## src/rtl/frame_seq_ctrl.sv

```systemverilog
`default_nettype none
// ============================================================================
//  Module      : frame_seq_ctrl
//  Description : Frame sequencer for the line-buffered pixel pipeline front
//                end. Tracks vs_in/de_in timing and produces pixel
//                coordinates, line-buffer write/rotate strobes, window-valid,
//                start-of-frame, a wrapping completed-frame counter and an
//                optional line-length error flag.
//
//  Ports
//    clk        in   pipeline clock (single domain)
//    reset      in   synchronous, active-high
//    vs_in      in   vertical sync, active-high
//    hs_in      in   horizontal sync, active-high (error monitor only)
//    de_in      in   data enable, active-high
//    pix_valid  out  registered copy of an accepted de_in cycle
//    x_pos      out  column of current pixel            [X_W-1:0]
//    y_pos      out  active line index                  [Y_W-1:0]
//    lb_wr_en   out  line-buffer write enable (= pix_valid)
//    lb_rot     out  one-cycle pulse after the last pixel of a line
//    win_valid  out  full KERNEL x KERNEL window available
//    sof        out  one-cycle pulse on pixel (0,0)
//    frame_cnt  out  completed-frame count, wraps       [FCNT_W-1:0]
//    err_len    out  line-length / hs-during-de error, sticky per frame
//
//  Build option
//    FRAME_SEQ_CTRL_ERR_EN : when defined, builds the line-length capture and
//                            error monitor; otherwise err_len is tied 0.
//
//  Revision    : 1.0  initial release
// ============================================================================
module frame_seq_ctrl #(
    parameter int X_W    = 11,
    parameter int Y_W    = 11,
    parameter int KERNEL = 3,
    parameter int FCNT_W = 8
) (
    input  logic              clk,
    input  logic              reset,
    input  logic              vs_in,
    input  logic              hs_in,
    input  logic              de_in,
    output logic              pix_valid,
    output logic [X_W-1:0]    x_pos,
    output logic [Y_W-1:0]    y_pos,
    output logic              lb_wr_en,
    output logic              lb_rot,
    output logic              win_valid,
    output logic              sof,
    output logic [FCNT_W-1:0] frame_cnt,
    output logic              err_len
);

    localparam logic [1:0] c_ST_IDLE   = 2'd0;
    localparam logic [1:0] c_ST_VBLANK = 2'd1;
    localparam logic [1:0] c_ST_ACTIVE = 2'd2;
    localparam logic [1:0] c_ST_HBLANK = 2'd3;

    localparam logic [X_W-1:0] c_X_MAX = {X_W{1'b1}};
    localparam logic [Y_W-1:0] c_Y_MAX = {Y_W{1'b1}};
    localparam logic [X_W-1:0] c_KX    = X_W'(KERNEL - 1);
    localparam logic [Y_W-1:0] c_KY    = Y_W'(KERNEL - 1);

    logic [1:0]        r_state;
    logic [1:0]        w_state_nxt;
    logic              r_vs_d;
    logic              r_de_d;
    logic              r_line_done;

    logic              w_vs_rise;
    logic              w_pix_acc;
    logic              w_line_end;

    logic              w_pix_valid_nxt;
    logic [X_W-1:0]    w_x_nxt;
    logic [Y_W-1:0]    w_y_nxt;
    logic              w_rot_nxt;
    logic              w_win_nxt;
    logic              w_sof_nxt;
    logic [FCNT_W-1:0] w_fcnt_nxt;
    logic              w_line_done_nxt;

    // ------------------------------------------------------------------
    // Event decode
    // ------------------------------------------------------------------
    assign w_vs_rise  = vs_in & ~r_vs_d;
    // A pixel is accepted once out of IDLE; the vs rise cycle itself also
    // accepts its pixel as (0,0) of the new frame.
    assign w_pix_acc  = de_in & ((r_state != c_ST_IDLE) | w_vs_rise);
    // End of line: de falls while active. A simultaneous vs rise aborts the
    // line instead, so no rotate is issued for it.
    assign w_line_end = (r_state == c_ST_ACTIVE) & r_de_d & ~de_in & ~w_vs_rise;

    // ------------------------------------------------------------------
    // State register
    // ------------------------------------------------------------------
    always_ff @(posedge clk) begin
        if (reset) begin
            r_state <= c_ST_IDLE;
        end else begin
            r_state <= w_state_nxt;
        end
    end

    // ------------------------------------------------------------------
    // Next-state logic
    // ------------------------------------------------------------------
    always_comb begin
        w_state_nxt = r_state;
        if (w_vs_rise) begin
            w_state_nxt = de_in ? c_ST_ACTIVE : c_ST_VBLANK;
        end else begin
            case (r_state)
                c_ST_IDLE:   w_state_nxt = c_ST_IDLE;
                c_ST_VBLANK,
                c_ST_HBLANK: if (de_in)  w_state_nxt = c_ST_ACTIVE;
                c_ST_ACTIVE: if (!de_in) w_state_nxt = c_ST_HBLANK;
                default:     w_state_nxt = c_ST_IDLE;
            endcase
        end
    end

    // ------------------------------------------------------------------
    // Output logic (next values of the registered outputs)
    // ------------------------------------------------------------------
    always_comb begin
        w_pix_valid_nxt = w_pix_acc;
        w_x_nxt         = x_pos;
        w_y_nxt         = y_pos;
        w_rot_nxt       = w_line_end;
        w_fcnt_nxt      = frame_cnt;
        w_line_done_nxt = r_line_done;

        if (w_pix_acc) begin
            // First pixel of a line (or of a new frame) restarts the column
            if (w_vs_rise || (r_state != c_ST_ACTIVE)) begin
                w_x_nxt = '0;
            end else if (x_pos != c_X_MAX) begin
                w_x_nxt = x_pos + X_W'(1);
            end
        end

        if (w_vs_rise) begin
            w_y_nxt         = '0;
            w_line_done_nxt = 1'b0;
            // Count a frame only if it actually produced a completed line
            if ((r_state != c_ST_IDLE) && r_line_done) begin
                w_fcnt_nxt = frame_cnt + FCNT_W'(1);
            end
        end else if (w_line_end) begin
            w_line_done_nxt = 1'b1;
            if (y_pos != c_Y_MAX) begin
                w_y_nxt = y_pos + Y_W'(1);
            end
        end

        w_win_nxt = w_pix_acc && (w_x_nxt >= c_KX) && (w_y_nxt >= c_KY);
        w_sof_nxt = w_pix_acc && (w_x_nxt == '0) && (w_y_nxt == '0);
    end

    // ------------------------------------------------------------------
    // Output / datapath registers
    // ------------------------------------------------------------------
    always_ff @(posedge clk) begin
        if (reset) begin
            r_vs_d      <= 1'b0;
            r_de_d      <= 1'b0;
            r_line_done <= 1'b0;
            pix_valid   <= 1'b0;
            x_pos       <= '0;
            y_pos       <= '0;
            lb_rot      <= 1'b0;
            win_valid   <= 1'b0;
            sof         <= 1'b0;
            frame_cnt   <= '0;
        end else begin
            r_vs_d      <= vs_in;
            r_de_d      <= de_in;
            r_line_done <= w_line_done_nxt;
            pix_valid   <= w_pix_valid_nxt;
            x_pos       <= w_x_nxt;
            y_pos       <= w_y_nxt;
            lb_rot      <= w_rot_nxt;
            win_valid   <= w_win_nxt;
            sof         <= w_sof_nxt;
            frame_cnt   <= w_fcnt_nxt;
        end
    end

    assign lb_wr_en = pix_valid;

    // ------------------------------------------------------------------
    // Line-length error monitor
    // ------------------------------------------------------------------
`ifdef FRAME_SEQ_CTRL_ERR_EN
    // Line lengths are held as the last column index (length - 1), which is
    // exactly what x_pos shows while the line-end is being decoded.
    logic [X_W-1:0] r_len0;
    logic           r_err;

    always_ff @(posedge clk) begin
        if (reset) begin
            r_len0 <= '0;
            r_err  <= 1'b0;
        end else if (w_vs_rise) begin
            r_err  <= 1'b0;
        end else begin
            if (w_line_end) begin
                if (y_pos == '0) begin
                    r_len0 <= x_pos;
                end else if (x_pos != r_len0) begin
                    r_err  <= 1'b1;
                end
            end
            if (w_pix_acc && hs_in) begin
                r_err <= 1'b1;
            end
        end
    end

    assign err_len = r_err;
`else
    logic w_unused_hs;

    assign w_unused_hs = hs_in;
    assign err_len     = 1'b0;
`endif

endmodule
`default_nettype wire

```

## config.mk

```make
export PLATFORM = ihp-sg13g2
export DESIGN_NAME = frame_seq_ctrl
export DESIGN_NICKNAME = d
export VERILOG_FILES = /design/src/rtl/frame_seq_ctrl.sv
export SDC_FILE = /design/constraint.sdc
export NUM_CORES = 1
export LEC_CHECK = 0
export BUFFER_PORTS_ARGS = -buffer_cell sg13g2_buf_2
export CAP_MARGIN = 10
export CORE_MARGIN = 20
export CORE_UTILIZATION = 35
export CTS_CLUSTER_SIZE = 5
export DETAILED_ROUTE_END_ITERATION = 16
export GPL_ROUTABILITY_DRIVEN = 0
export SYNTH_ARGS = -nofsm -noshare
export SYNTH_HDL_FRONTEND = slang
export SYNTH_SLANG_ARGS = --single-unit
export TNS_END_PERCENT = 10
```

## constraint.sdc

```tcl
create_clock -name clk -period 4.8 [get_ports clk]
set_clock_uncertainty 0.2 [all_clocks]
set_input_delay 1.2 -clock clk [delete_from_list [all_inputs] [get_ports clk]]
set_output_delay 1.2 -clock clk [all_outputs]
set_load 0.005 [all_outputs]
```

# Word level (Yosys, flattened, before mapping)
# Index checks and enable logic that the tools add are counted.
# totals
word_cells	58
ff_bits	39
# op_classes
n_mux	11
n_bitwise	9
magnitude_cmp	2
n_reduce_logical	14
add_sub_neg	3
n_eq_ne	8
# ops
cell	count
11-bit two-way mux	6
11-bit by 1-bit adder with 11-bit output (second input constant)	2
11-bit by 2-bit greater-or-equal comparator with 1-bit output (second input constant)	2
11-bit zero test	2
11-bit != test (second input constant)	2
8-bit by 1-bit adder with 8-bit output (second input constant)	1
2-bit two-way mux	4
3-bit != test (second input constant)	2
2-bit case mux with 3 select lines	1
1-bit bitwise AND	5
1-bit logical AND	5
2-bit == test (second input constant)	2
2-bit AND reduction	2
2-bit OR reduction	2
1-bit NOT	3
2-bit by 1-bit == test with 1-bit output (second input constant)	1
2-bit zero test	1
2-bit != test (second input constant)	1
2-bit nonzero test	1
1-bit logical OR	1
1-bit bitwise OR	1

# Longest topological paths before layout
# Gate-level depths: netlist of the first run.
# depth
word_depth	8
ltp_mapped	8
mapped_depth_nobuf	6

# Worst setup path after synthesis of the first run
# No wires, ideal clock.
# synth_path
path_kind	input -> register
startpoint	in vs_in
endpoint	reg frame_cnt[7]
arrival_ns	2.094
required_time_ns	4.478
n_path_buf	1
path_stages	7
path_slack_ns	2.384
path_cell_list	nor2b_1 > buf_2 > and4_1 > and4_1 > nand4_1 > xor2_1 > nor2_1
# synth_via
elab_chain_cells	2
# synth_lines
element	line_no	text
start, declared	40	input logic vs_in,
1-bit bitwise AND	86	assign w_vs_rise = vs_in & ~r_vs_d;
2-bit AND reduction (no line)	-	
end signal, assigned	186	frame_cnt <= w_fcnt_nxt;
end, declared	50	output logic [FCNT_W-1:0] frame_cnt,
# No other way between the ends.
# A chain may end at the register's enable or synchronous reset.

# Worst setup path in the final report of the first run
# layout_path
startpoint	in vs_in
endpoint	reg sof
# layout_via
elab_chain_cells	7
word_cells_on_any_way	14
cone_classes	mux (4); bitwise (5); reduce/logical (5)
# layout_lines
element	line_no	text
1-bit bitwise AND *	86	
1-bit bitwise OR (tied with other cells)	89	assign w_pix_acc = de_in & ((r_state != c_ST_IDLE) | w_vs_rise);
1-bit bitwise AND (tied with other cells)	89	
11-bit two-way mux (on tied branches)	134, 150	
11-bit zero test / 11-bit two-way mux (equally long branches)	158, 143	
1-bit logical AND / 11-bit zero test (equally long branches)	158	w_sof_nxt = w_pix_acc && (w_x_nxt == '0) && (w_y_nxt == '0);
1-bit logical AND *	158	
end signal, assigned	185	sof <= w_sof_nxt;
end, declared	49	output logic sof,
# Mark *: on every way between the ends. The rest lies on a longest branch, timed or not.

==> results of run 1 <==
path summary, 6_finish.rpt:
check,startpoint,endpoint,cells after the start
worst max register to register,r_vs_d$_SDFF_PP0_,win_valid$_SDFF_PP0_,7
worst min register to register,r_line_done$_SDFFE_PP0P_,r_line_done$_SDFFE_PP0P_,2
worst min-delay path,r_line_done$_SDFFE_PP0P_,r_line_done$_SDFFE_PP0P_,2
worst max-delay path,vs_in,sof$_SDFF_PP0_,8
cell type report:
class,instances,area (um2),share of cell area
Clock buffer,9,130.6,0.02793
Inverter,9,48.99,0.01047
Timing Repair Buffer,46,402.8,0.08611
Multi-Input combinational cell,188,1889,0.4038
Tie cell,40,290.3,0.06206
Sequential cell,39,1911,0.4085
Clock inverter,1,5.443,0.001164
registers in the layout, indices dropped and copies added, names as in the netlist:
register     flops
x_pos           11
y_pos           11
frame_cnt        8
r_state          2
lb_rot           1
lb_wr_en         1
r_de_d           1
r_line_done      1
r_vs_d           1
sof              1
win_valid        1
layout by cell type, fill, tap and decap left out, drive strengths merged, types with 8 or more instances in the layout:
master / count
and4: 8
tiehi: 39
buf: 55
nand4: 11
nand2b: 9
inv: 10
a21oi: 20
dfrbpq: 39
nand3: 14
o21ai: 16
nand2: 12
nor2: 35
nor3: 11
power by group:
group | total, uW | internal (uW) | switching, uW
Clock | 142 | 69.2 | 72.0
Sequential | 444 | 442 | 1.30
Combinational | 24.3 | 6.92 | 17.3
stage by stage:
step / std cells / utilization
2_1_floorplan: 287 / -
3_3_place_gp: 322 / 0.4195
3_5_place_dp: 322 / 0.4195
4_1_cts: 332 / 0.4320
5_1_grt: 332 / 0.4320
6_report: 332 / 0.4320
critical path, cell delays in order:
cell and delay [ns]:
buf_2 0.06, nor2b_1 0.16, buf_1 0.20, o21ai_1 0.18
a221oi_1 0.27, o21ai_1 0.11, or4_1 0.18, nor4_2 0.13
layer usage:
metal / vias to the layer above / wire length (um)
Metal5: - / 6
Metal4: 2 / 169
Metal3: 28 / 3215
Metal2: 835 / 3873
Metal1: 1039 / -
cells by family (layout without fill, tap and decap cells):
group / after synthesis / in the layout / share of synthesized area
simple gates: 127 / 127 / 0.3023
compound gates: 46 / 46 / 0.1167
flops: 39 / 39 / 0.4802
buf+inv: 20 / 65 / 0.04150
xor+xnor: 14 / 14 / 0.05107
other cells: 2 / 40 / 0.003648
mux: 1 / 1 / 0.004560
==> run_results.csv, run 1 <==
group,metric,value,unit
run_status,status,"finished clean",
global_route,grt_pass1_wl,11890,um
cts,clk_path_buf_depth,2,
synth,syn-cell-area,3979,um2
global_route,antenna_found_initial,0,
synth,yosysTopAreaCellShare,0.4802,
sta,timing.hold.ws,0.1234,ns
setup_path,critPathKind,"in2reg",
cts,cts.repair.resized,0,
setup_path,path_max_fanout,7,
cts,root_buffer,"buf_4",
floorplanning,die_h,146.6,um
drt,routed_via_density,5.735,
global_route,grt_pass1_vias,1981,
synth,yosys-top-cells-count,"39 x dfrbpq_1, 34 x nor2_1, 19 x a21oi_1",
synth,ys.flop_type,"dfrbpq_1",
floorplanning,pin_count,41,
sta,setup_viol,0,
synth,ys_seq_area_frac,0.4802,
floorplanning,initial_core_util,0.3675,
placed_design,pre_cts_ws,1.937,ns
sta,setup_ws,2.183,ns
power_and_ir_drop,irDropWorstVdd,1.320,mV
sta,timing.final.max_slew_violations,0,
global_route,grtUsagemetal2,0.1233,
cts,postCtsSetupRepairBufs,0,
floorplanning,dieArea,21500,um2
layout,stdcell_area,4678,um2
floorplanning,core.rowCount,27,
synth,netlist.top_cell.by_area,"dfrbpq_1",
drt,num_vias,1904,
global_route,grt_overflow_total,0,
floorplanning,die_w,146.6,um
setup_path,required,4.69,ns
global_route,use_metal3,0.07668,
setup_path,arrival,2.51,ns
sta,max-slew-margin-rel,0.8714,
layout,layout-drive-gt1-share,0.1657,
layout,area_delta_synth_final,17.56,%
floorplanning,tap_cells,0,
cts,clock_latency,0.23,ns
cts,cts.sinks,39,
setup_path,rrSetupSlack,3.04,ns
drt,drc_errors,0,
sta,fin_crit_sh,0.5453,
global_route,gr-usage-all-layers,0.04860,
min_path,holdCritPathClass,"reg2reg",
placed_design,dp.final_hpwl,5661,um
sta,fmax,0.3821,GHz
setup_path,critPathLaunchType,"input port",
synth,synth_cells,249,
drt,dr.first_iter.drc_count,170,
synth,postSynthAreaPerCell,15.98,um2
global_route,grt_max_degree,9,
drt,antenna_left,0,
global_route,metal4_usage,0,
drt,wl,7264,um
layout,fin_nets,338,
sta,worstMarginPinSlew,0.3225,ns
cts,cts_made_buffers,9,
layout,fillers,693,
power_and_ir_drop,p_leak,0.3948,uW
drt,wl_per_cell,21.88,um
sta,rsz0062_at_grt,"false",
cts,cts_tree,"done",
placed_design,placed_cell_area,4541,um2
synth,yosysWarnings,1,
synth,ys_ff_latch,39,
drt,firstDrtPassIters,4,
setup_path,cp-end-kind,"flip-flop",
sta,fin_setup_tns,0,ns
synth,netlist_top_cells_area,"dfrbpq_1 48%, nor2_1 6.2%, a21oi_1 4.3%",
cts,cts_max_level,3,
global_route,busiest_layer,"Metal2",
synth,yosysMostFrequentCell,"dfrbpq_1",
cts,clk_pin_slew,0.04,ns
run,cap_violations,0,
sta,finalWorstPathRequiredPeriod,2.617,ns
cts,postCtsHoldBufs,0,
power_and_ir_drop,powerDensity,130.3,nW/um2
placed_design,port_buffers,38,
floorplanning,coreArea,10830,um2
synth,yosysUniqueCellTypes,37,
sta,hold_viol_final,0,
layout,antenna_cells,0,
power_and_ir_drop,totalPowerFinal,609.4,uW
sta,drv_fanout,0,
Power figures use the tool's default switching activity.
==> inputs of run 2 (changes only) <==
==> constraint.sdc (replaced) <==
create_clock -name clk -period 2.55 [get_ports clk]
set_clock_uncertainty 0.2 [all_clocks]
set_input_delay 0.6375 -clock clk [delete_from_list [all_inputs] [get_ports clk]]
set_output_delay 0.6375 -clock clk [all_outputs]
set_load 0.005 [all_outputs]
==> run 2 against run 1 <==
- worst hold slack worse by 0.0092 ns
- first-iteration DRC count fell by 25%
- register-to-register slack worse by 2.2 ns
- core utilization increased by 0.067 points
- clock power rose by 87%
- critical path type unchanged
==> run_results.csv, run 2 (synthesis results as in run 1) <==
group,metric,value,unit
placed_design,placed_cells,323,
floorplanning,tap_cells,0,
global_route,grt_overflow_total,0,
global_route,antenna_found_initial,0,
cts,postCtsHoldBufs,0,
layout,antenna_cells,0,
floorplanning,die_w,146.6,um
sta,rsz0062_at_grt,"false",
setup_path,critPathLaunchType,"input port",
power_and_ir_drop,powerDensity,244.7,nW/um2
floorplanning,dieArea,21500,um2
drt,wl,7251,um
placed_design,port_buffers,38,
cts,clock_latency,0.23,ns
floorplanning,initial_core_util,0.3675,
drt,dr.first_iter.drc_count,128,
sta,finalWorstPathRequiredPeriod,1.991,ns
placed_design,dp.final_hpwl,5730,um
floorplanning,core.rowCount,27,
setup_path,cp-end-kind,"flip-flop",
power_and_ir_drop,irDropWorstVdd,2.223,mV
sta,timing.hold.ws,0.1142,ns
power_and_ir_drop,totalPowerFinal,1146,uW
run,cap_violations,0,
power_and_ir_drop,p_leak,0.3953,uW
drt,routed_via_density,5.751,
sta,max-slew-margin-rel,0.8720,
cts,postCtsSetupRepairBufs,0,
layout,stdcell_count,333,
drt,firstDrtPassIters,4,
floorplanning,pin_count,41,
sta,drv_fanout,0,
sta,fin_crit_sh,0.7808,
floorplanning,coreArea,10830,um2
sta,hold_viol_final,0,
cts,clk_path_buf_depth,2,
setup_path,path_max_fanout,7,
floorplanning,die_h,146.6,um
setup_path,critPathKind,"in2reg",
cts,clk_pin_slew,0.04,ns
sta,fin_setup_tns,0,ns
layout,fillers,700,
global_route,grt_max_degree,9,
min_path,holdCritPathClass,"reg2reg",
layout,area_delta_synth_final,17.74,%
cts,cts.repair.resized,0,
setup_path,startpoint,"vs_in",
cts,root_buffer,"buf_4",
setup_path,arrival,1.88,ns
drt,antenna_left,0,
global_route,grt_pass1_wl,11730,um
setup_path,required,2.44,ns
drt,wl_per_cell,21.77,um
layout,layout-drive-gt1-share,0.1652,
layout,top_regs,"x_pos: 11 flops, y_pos: 11 flops, frame_cnt: 8 flops",
min_path,hp-start,"r_line_done$_SDFFE_PP0P_",
layout,mostFrequentLayoutCells,"39 x dfrbpq_1, 39 x tiehi, 38 x buf_2",
global_route,gr-usage-all-layers,0.04832,
cts,cts_made_buffers,9,
drt,wl_metal2,3881,um
sta,setup_viol,0,
cts,cts_tree,"done",
global_route,grt_pass1_vias,1905,
drt,drc_errors,0,
drt,dr_wl_metal4,102,um
sta,timing.final.max_slew_violations,0,
setup_path,r2r_start,"r_state[1]$_SDFFE_PP0P_",
sta,worstMarginPinSlew,0.3211,ns
cts,cts.sinks,39,
layout,fin_nets,339,
drt,num_vias,1915,
cts,cts_max_level,3,
run_status,status,"finished clean",
sta,fmax,0.5022,GHz
drt,dr_wl_metal3,3267,um
-- run 2: per-layer routing --
| layer | share of wire | global-route usage |
|---|---|---|
| Metal5 | 0 | 0 |
| Metal4 | 0.014 | 0 |
| Metal2 | 0.54 | 0.1214 |
| Metal3 | 0.45 | 0.07717 |
-- run 2: final timing paths --
path                                    to  slack [ns]  cells past startpoint
setup reg to reg      win_valid$_SDFF_PP0_        0.86                      6
hold / removal    r_line_done$_SDFFE_PP0P_        0.11                      2
setup / recovery            sof$_SDFF_PP0_        0.56                      7
hold reg to reg   r_line_done$_SDFFE_PP0P_        0.11                      2
-- run 2: area by class of cell --
class	instances	area [um2]	area share
flip-flops and latches	39	1911	0.4078
tie cells	40	290.3	0.06197
multi-input cells	188	1889	0.4032
clock buffers	9	130.6	0.02789
inverters	9	48.99	0.01046
repair buffers	47	410.1	0.08753
clock inverters	1	5.443	0.001162
-- run 2: power by group --
part | switching, uW | internal (uW) | total, uW
clock | 135 | 130 | 266
combinational | 32.5 | 13.0 | 45.6
sequential | 2.57 | 832 | 835
-- run 2: metrics by stage --
step | util | cell area (um2) | setup WS (ns)
floorplan | - | 4255 | 0.6967
global placement | 0.4201 | 4549 | 0.3891
detailed placement | 0.4201 | 4549 | 0.3246
CTS | 0.4327 | 4685 | 0.5668
global route | 0.4327 | 4685 | 0.4651
finish | 0.4327 | 4685 | 0.5589
-- run 2: critical path: stages --
cell and delay [ns]:
buf_2 0.06, nor2b_1 0.27, o21ai_1 0.23, a221oi_1 0.26
o21ai_1 0.11, or4_1 0.19, nor4_2 0.13
==> inputs of run 3 (changes only) <==
==> constraint.sdc (replaced) <==
create_clock -name clk -period 2 [get_ports clk]
set_clock_uncertainty 0.2 [all_clocks]
set_input_delay 0.5 -clock clk [delete_from_list [all_inputs] [get_ports clk]]
set_output_delay 0.5 -clock clk [all_outputs]
set_load 0.005 [all_outputs]
==> run 3 against run 2 <==
- sequential cell count stayed put
- critical path depth is 1 higher
- register-to-register slack worse by 0.54 ns
- worst hold slack better by 0.0023 ns
- wire length is 1.0% lower
- critical path type unchanged
- largest cell class unchanged
==> run_results.csv, run 3 (synthesis results as in run 1) <==
group,metric,value,unit
cts,cts.sinks,39,
cts,clk_pin_slew,0.04,ns
layout,area_delta_synth_final,19.01,%
sta,timing.hold.ws,0.1165,ns
run_status,status,"finished clean",
setup_path,required,1.88,ns
drt,drc_errors,0,
floorplanning,die_w,146.6,um
cts,cts_made_buffers,9,
placed_design,placed_cell_area,4600,um2
sta,fin_setup_tns,0,ns
cts,cts.repair.resized,0,
drt,num_vias,1916,
placed_design,placed_cells,330,
setup_path,arrival,1.63,ns
power_and_ir_drop,powerDensity,307.4,nW/um2
cts,postCtsHoldBufs,0,
placed_design,dp.final_hpwl,5764,um
run,cap_violations,0,
power_and_ir_drop,p_leak,0.3913,uW
sta,finalWorstPathRequiredPeriod,1.744,ns
global_route,antenna_found_initial,0,
sta,drv_fanout,0,
floorplanning,coreArea,10830,um2
cts,cts_max_level,3,
cts,clk_path_buf_depth,2,
drt,wl,7178,um
drt,antenna_left,0,
cts,postCtsSetupRepairBufs,0,
sta,hold_viol_final,0,
layout,fillers,688,
layout,stdcell_area,4736,um2
layout,top_regs,"x_pos: 11 flops, y_pos: 11 flops, frame_cnt: 8 flops",
floorplanning,tap_cells,0,
placed_design,pre_cts_ws,0.04726,ns
drt,wl_per_cell,21.11,um
global_route,gr-usage-all-layers,0.04758,
layout,stdcell_count,340,
global_route,grt_pass1_vias,1951,
power_and_ir_drop,irDropWorstVdd,3.118,mV
floorplanning,core.rowCount,27,
setup_path,critPathLaunchType,"input port",
min_path,holdCritPathClass,"reg2reg",
sta,rsz0062_at_grt,"false",
placed_design,port_buffers,38,
sta,setup_viol,0,
floorplanning,initial_core_util,0.3675,
sta,fmax,0.5735,GHz
setup_path,path_max_fanout,8,
layout,mostFrequentLayoutCells,"39 x dfrbpq_1, 39 x tiehi, 38 x buf_2",
layout,layout-drive-gt1-share,0.1618,
sta,setup_ws,0.2564,ns
floorplanning,die_h,146.6,um
global_route,grt_overflow_total,0,
setup_path,critPathKind,"in2reg",
setup_path,cp-end-kind,"flip-flop",
sta,max-slew-margin-rel,0.8710,
sta,timing.final.max_slew_violations,0,
layout,fin_nets,346,
global_route,grt_pass1_wl,11640,um
floorplanning,pin_count,41,
drt,routed_via_density,5.635,
drt,dr.first_iter.drc_count,151,
drt,firstDrtPassIters,4,
sta,fin_crit_sh,0.8718,
global_route,grt_max_degree,9,
layout,antenna_cells,0,
floorplanning,dieArea,21500,um2
sta,worstMarginPinSlew,0.3235,ns
cts,cts_tree,"done",
cts,clock_latency,0.22,ns
cts,root_buffer,"buf_4",
run 3: changes by cell type in the layout (fill, tap and decap cells not counted):
cell   previous run  this run
buf_1             9        16
run 3: where the power goes:
group          switching (uW)  total, uW  internal [uW]
sequential               3.05       1060           1060
clock                     165        331            166
combinational            41.8       59.9           18.1
total                     209       1460           1250
run 3: critical path, stage by stage:
cell and delay, ns:
buf_2 0.06, nor2b_1 0.11, buf_1 0.15, nor3_2 0.13, a221oi_1 0.25, o21ai_1 0.11
or4_1 0.18, nor4_2 0.13
run 3: final timing paths:
path                                                 end  slack (ns)                      from  cells after the start
worst min-delay path            r_line_done$_SDFFE_PP0P_        0.12  r_line_done$_SDFFE_PP0P_                      2
worst min register to register  r_line_done$_SDFFE_PP0P_        0.12  r_line_done$_SDFFE_PP0P_                      2
worst max-delay path                      sof$_SDFF_PP0_        0.26                     vs_in                      8
worst max register to register      win_valid$_SDFF_PP0_        0.32   r_state[1]$_SDFFE_PP0P_                      6
run 3: layer usage:
layer,GRT usage,routed length [um],vias to the layer above
Metal2,0.1193,3789,823
Metal4,0,144,0
Metal1,-,-,1054
Metal3,0.07620,3244,39
Metal5,0,0,-
run 3: layout make-up:
cell class,instances,area [um2],area share
flip-flops and latches,39,1911,0.4034
clock inverters,1,5.443,0.001149
multi-input cells,188,1889,0.3988
tie cells,40,290.3,0.06130
repair buffers,54,460.9,0.09732
clock buffers,9,130.6,0.02759
inverters,9,48.99,0.01034
run 3: per-stage QoR:
| stage | util | power, uW |
|---|---|---|
| finish | 0.4374 | 1456 |
| global route | 0.4374 | 1510 |
| CTS | 0.4374 | 1476 |
| detailed placement | 0.4248 | 1136 |
| global placement | 0.4248 | 1136 |
| floorplan | - | 1121 |
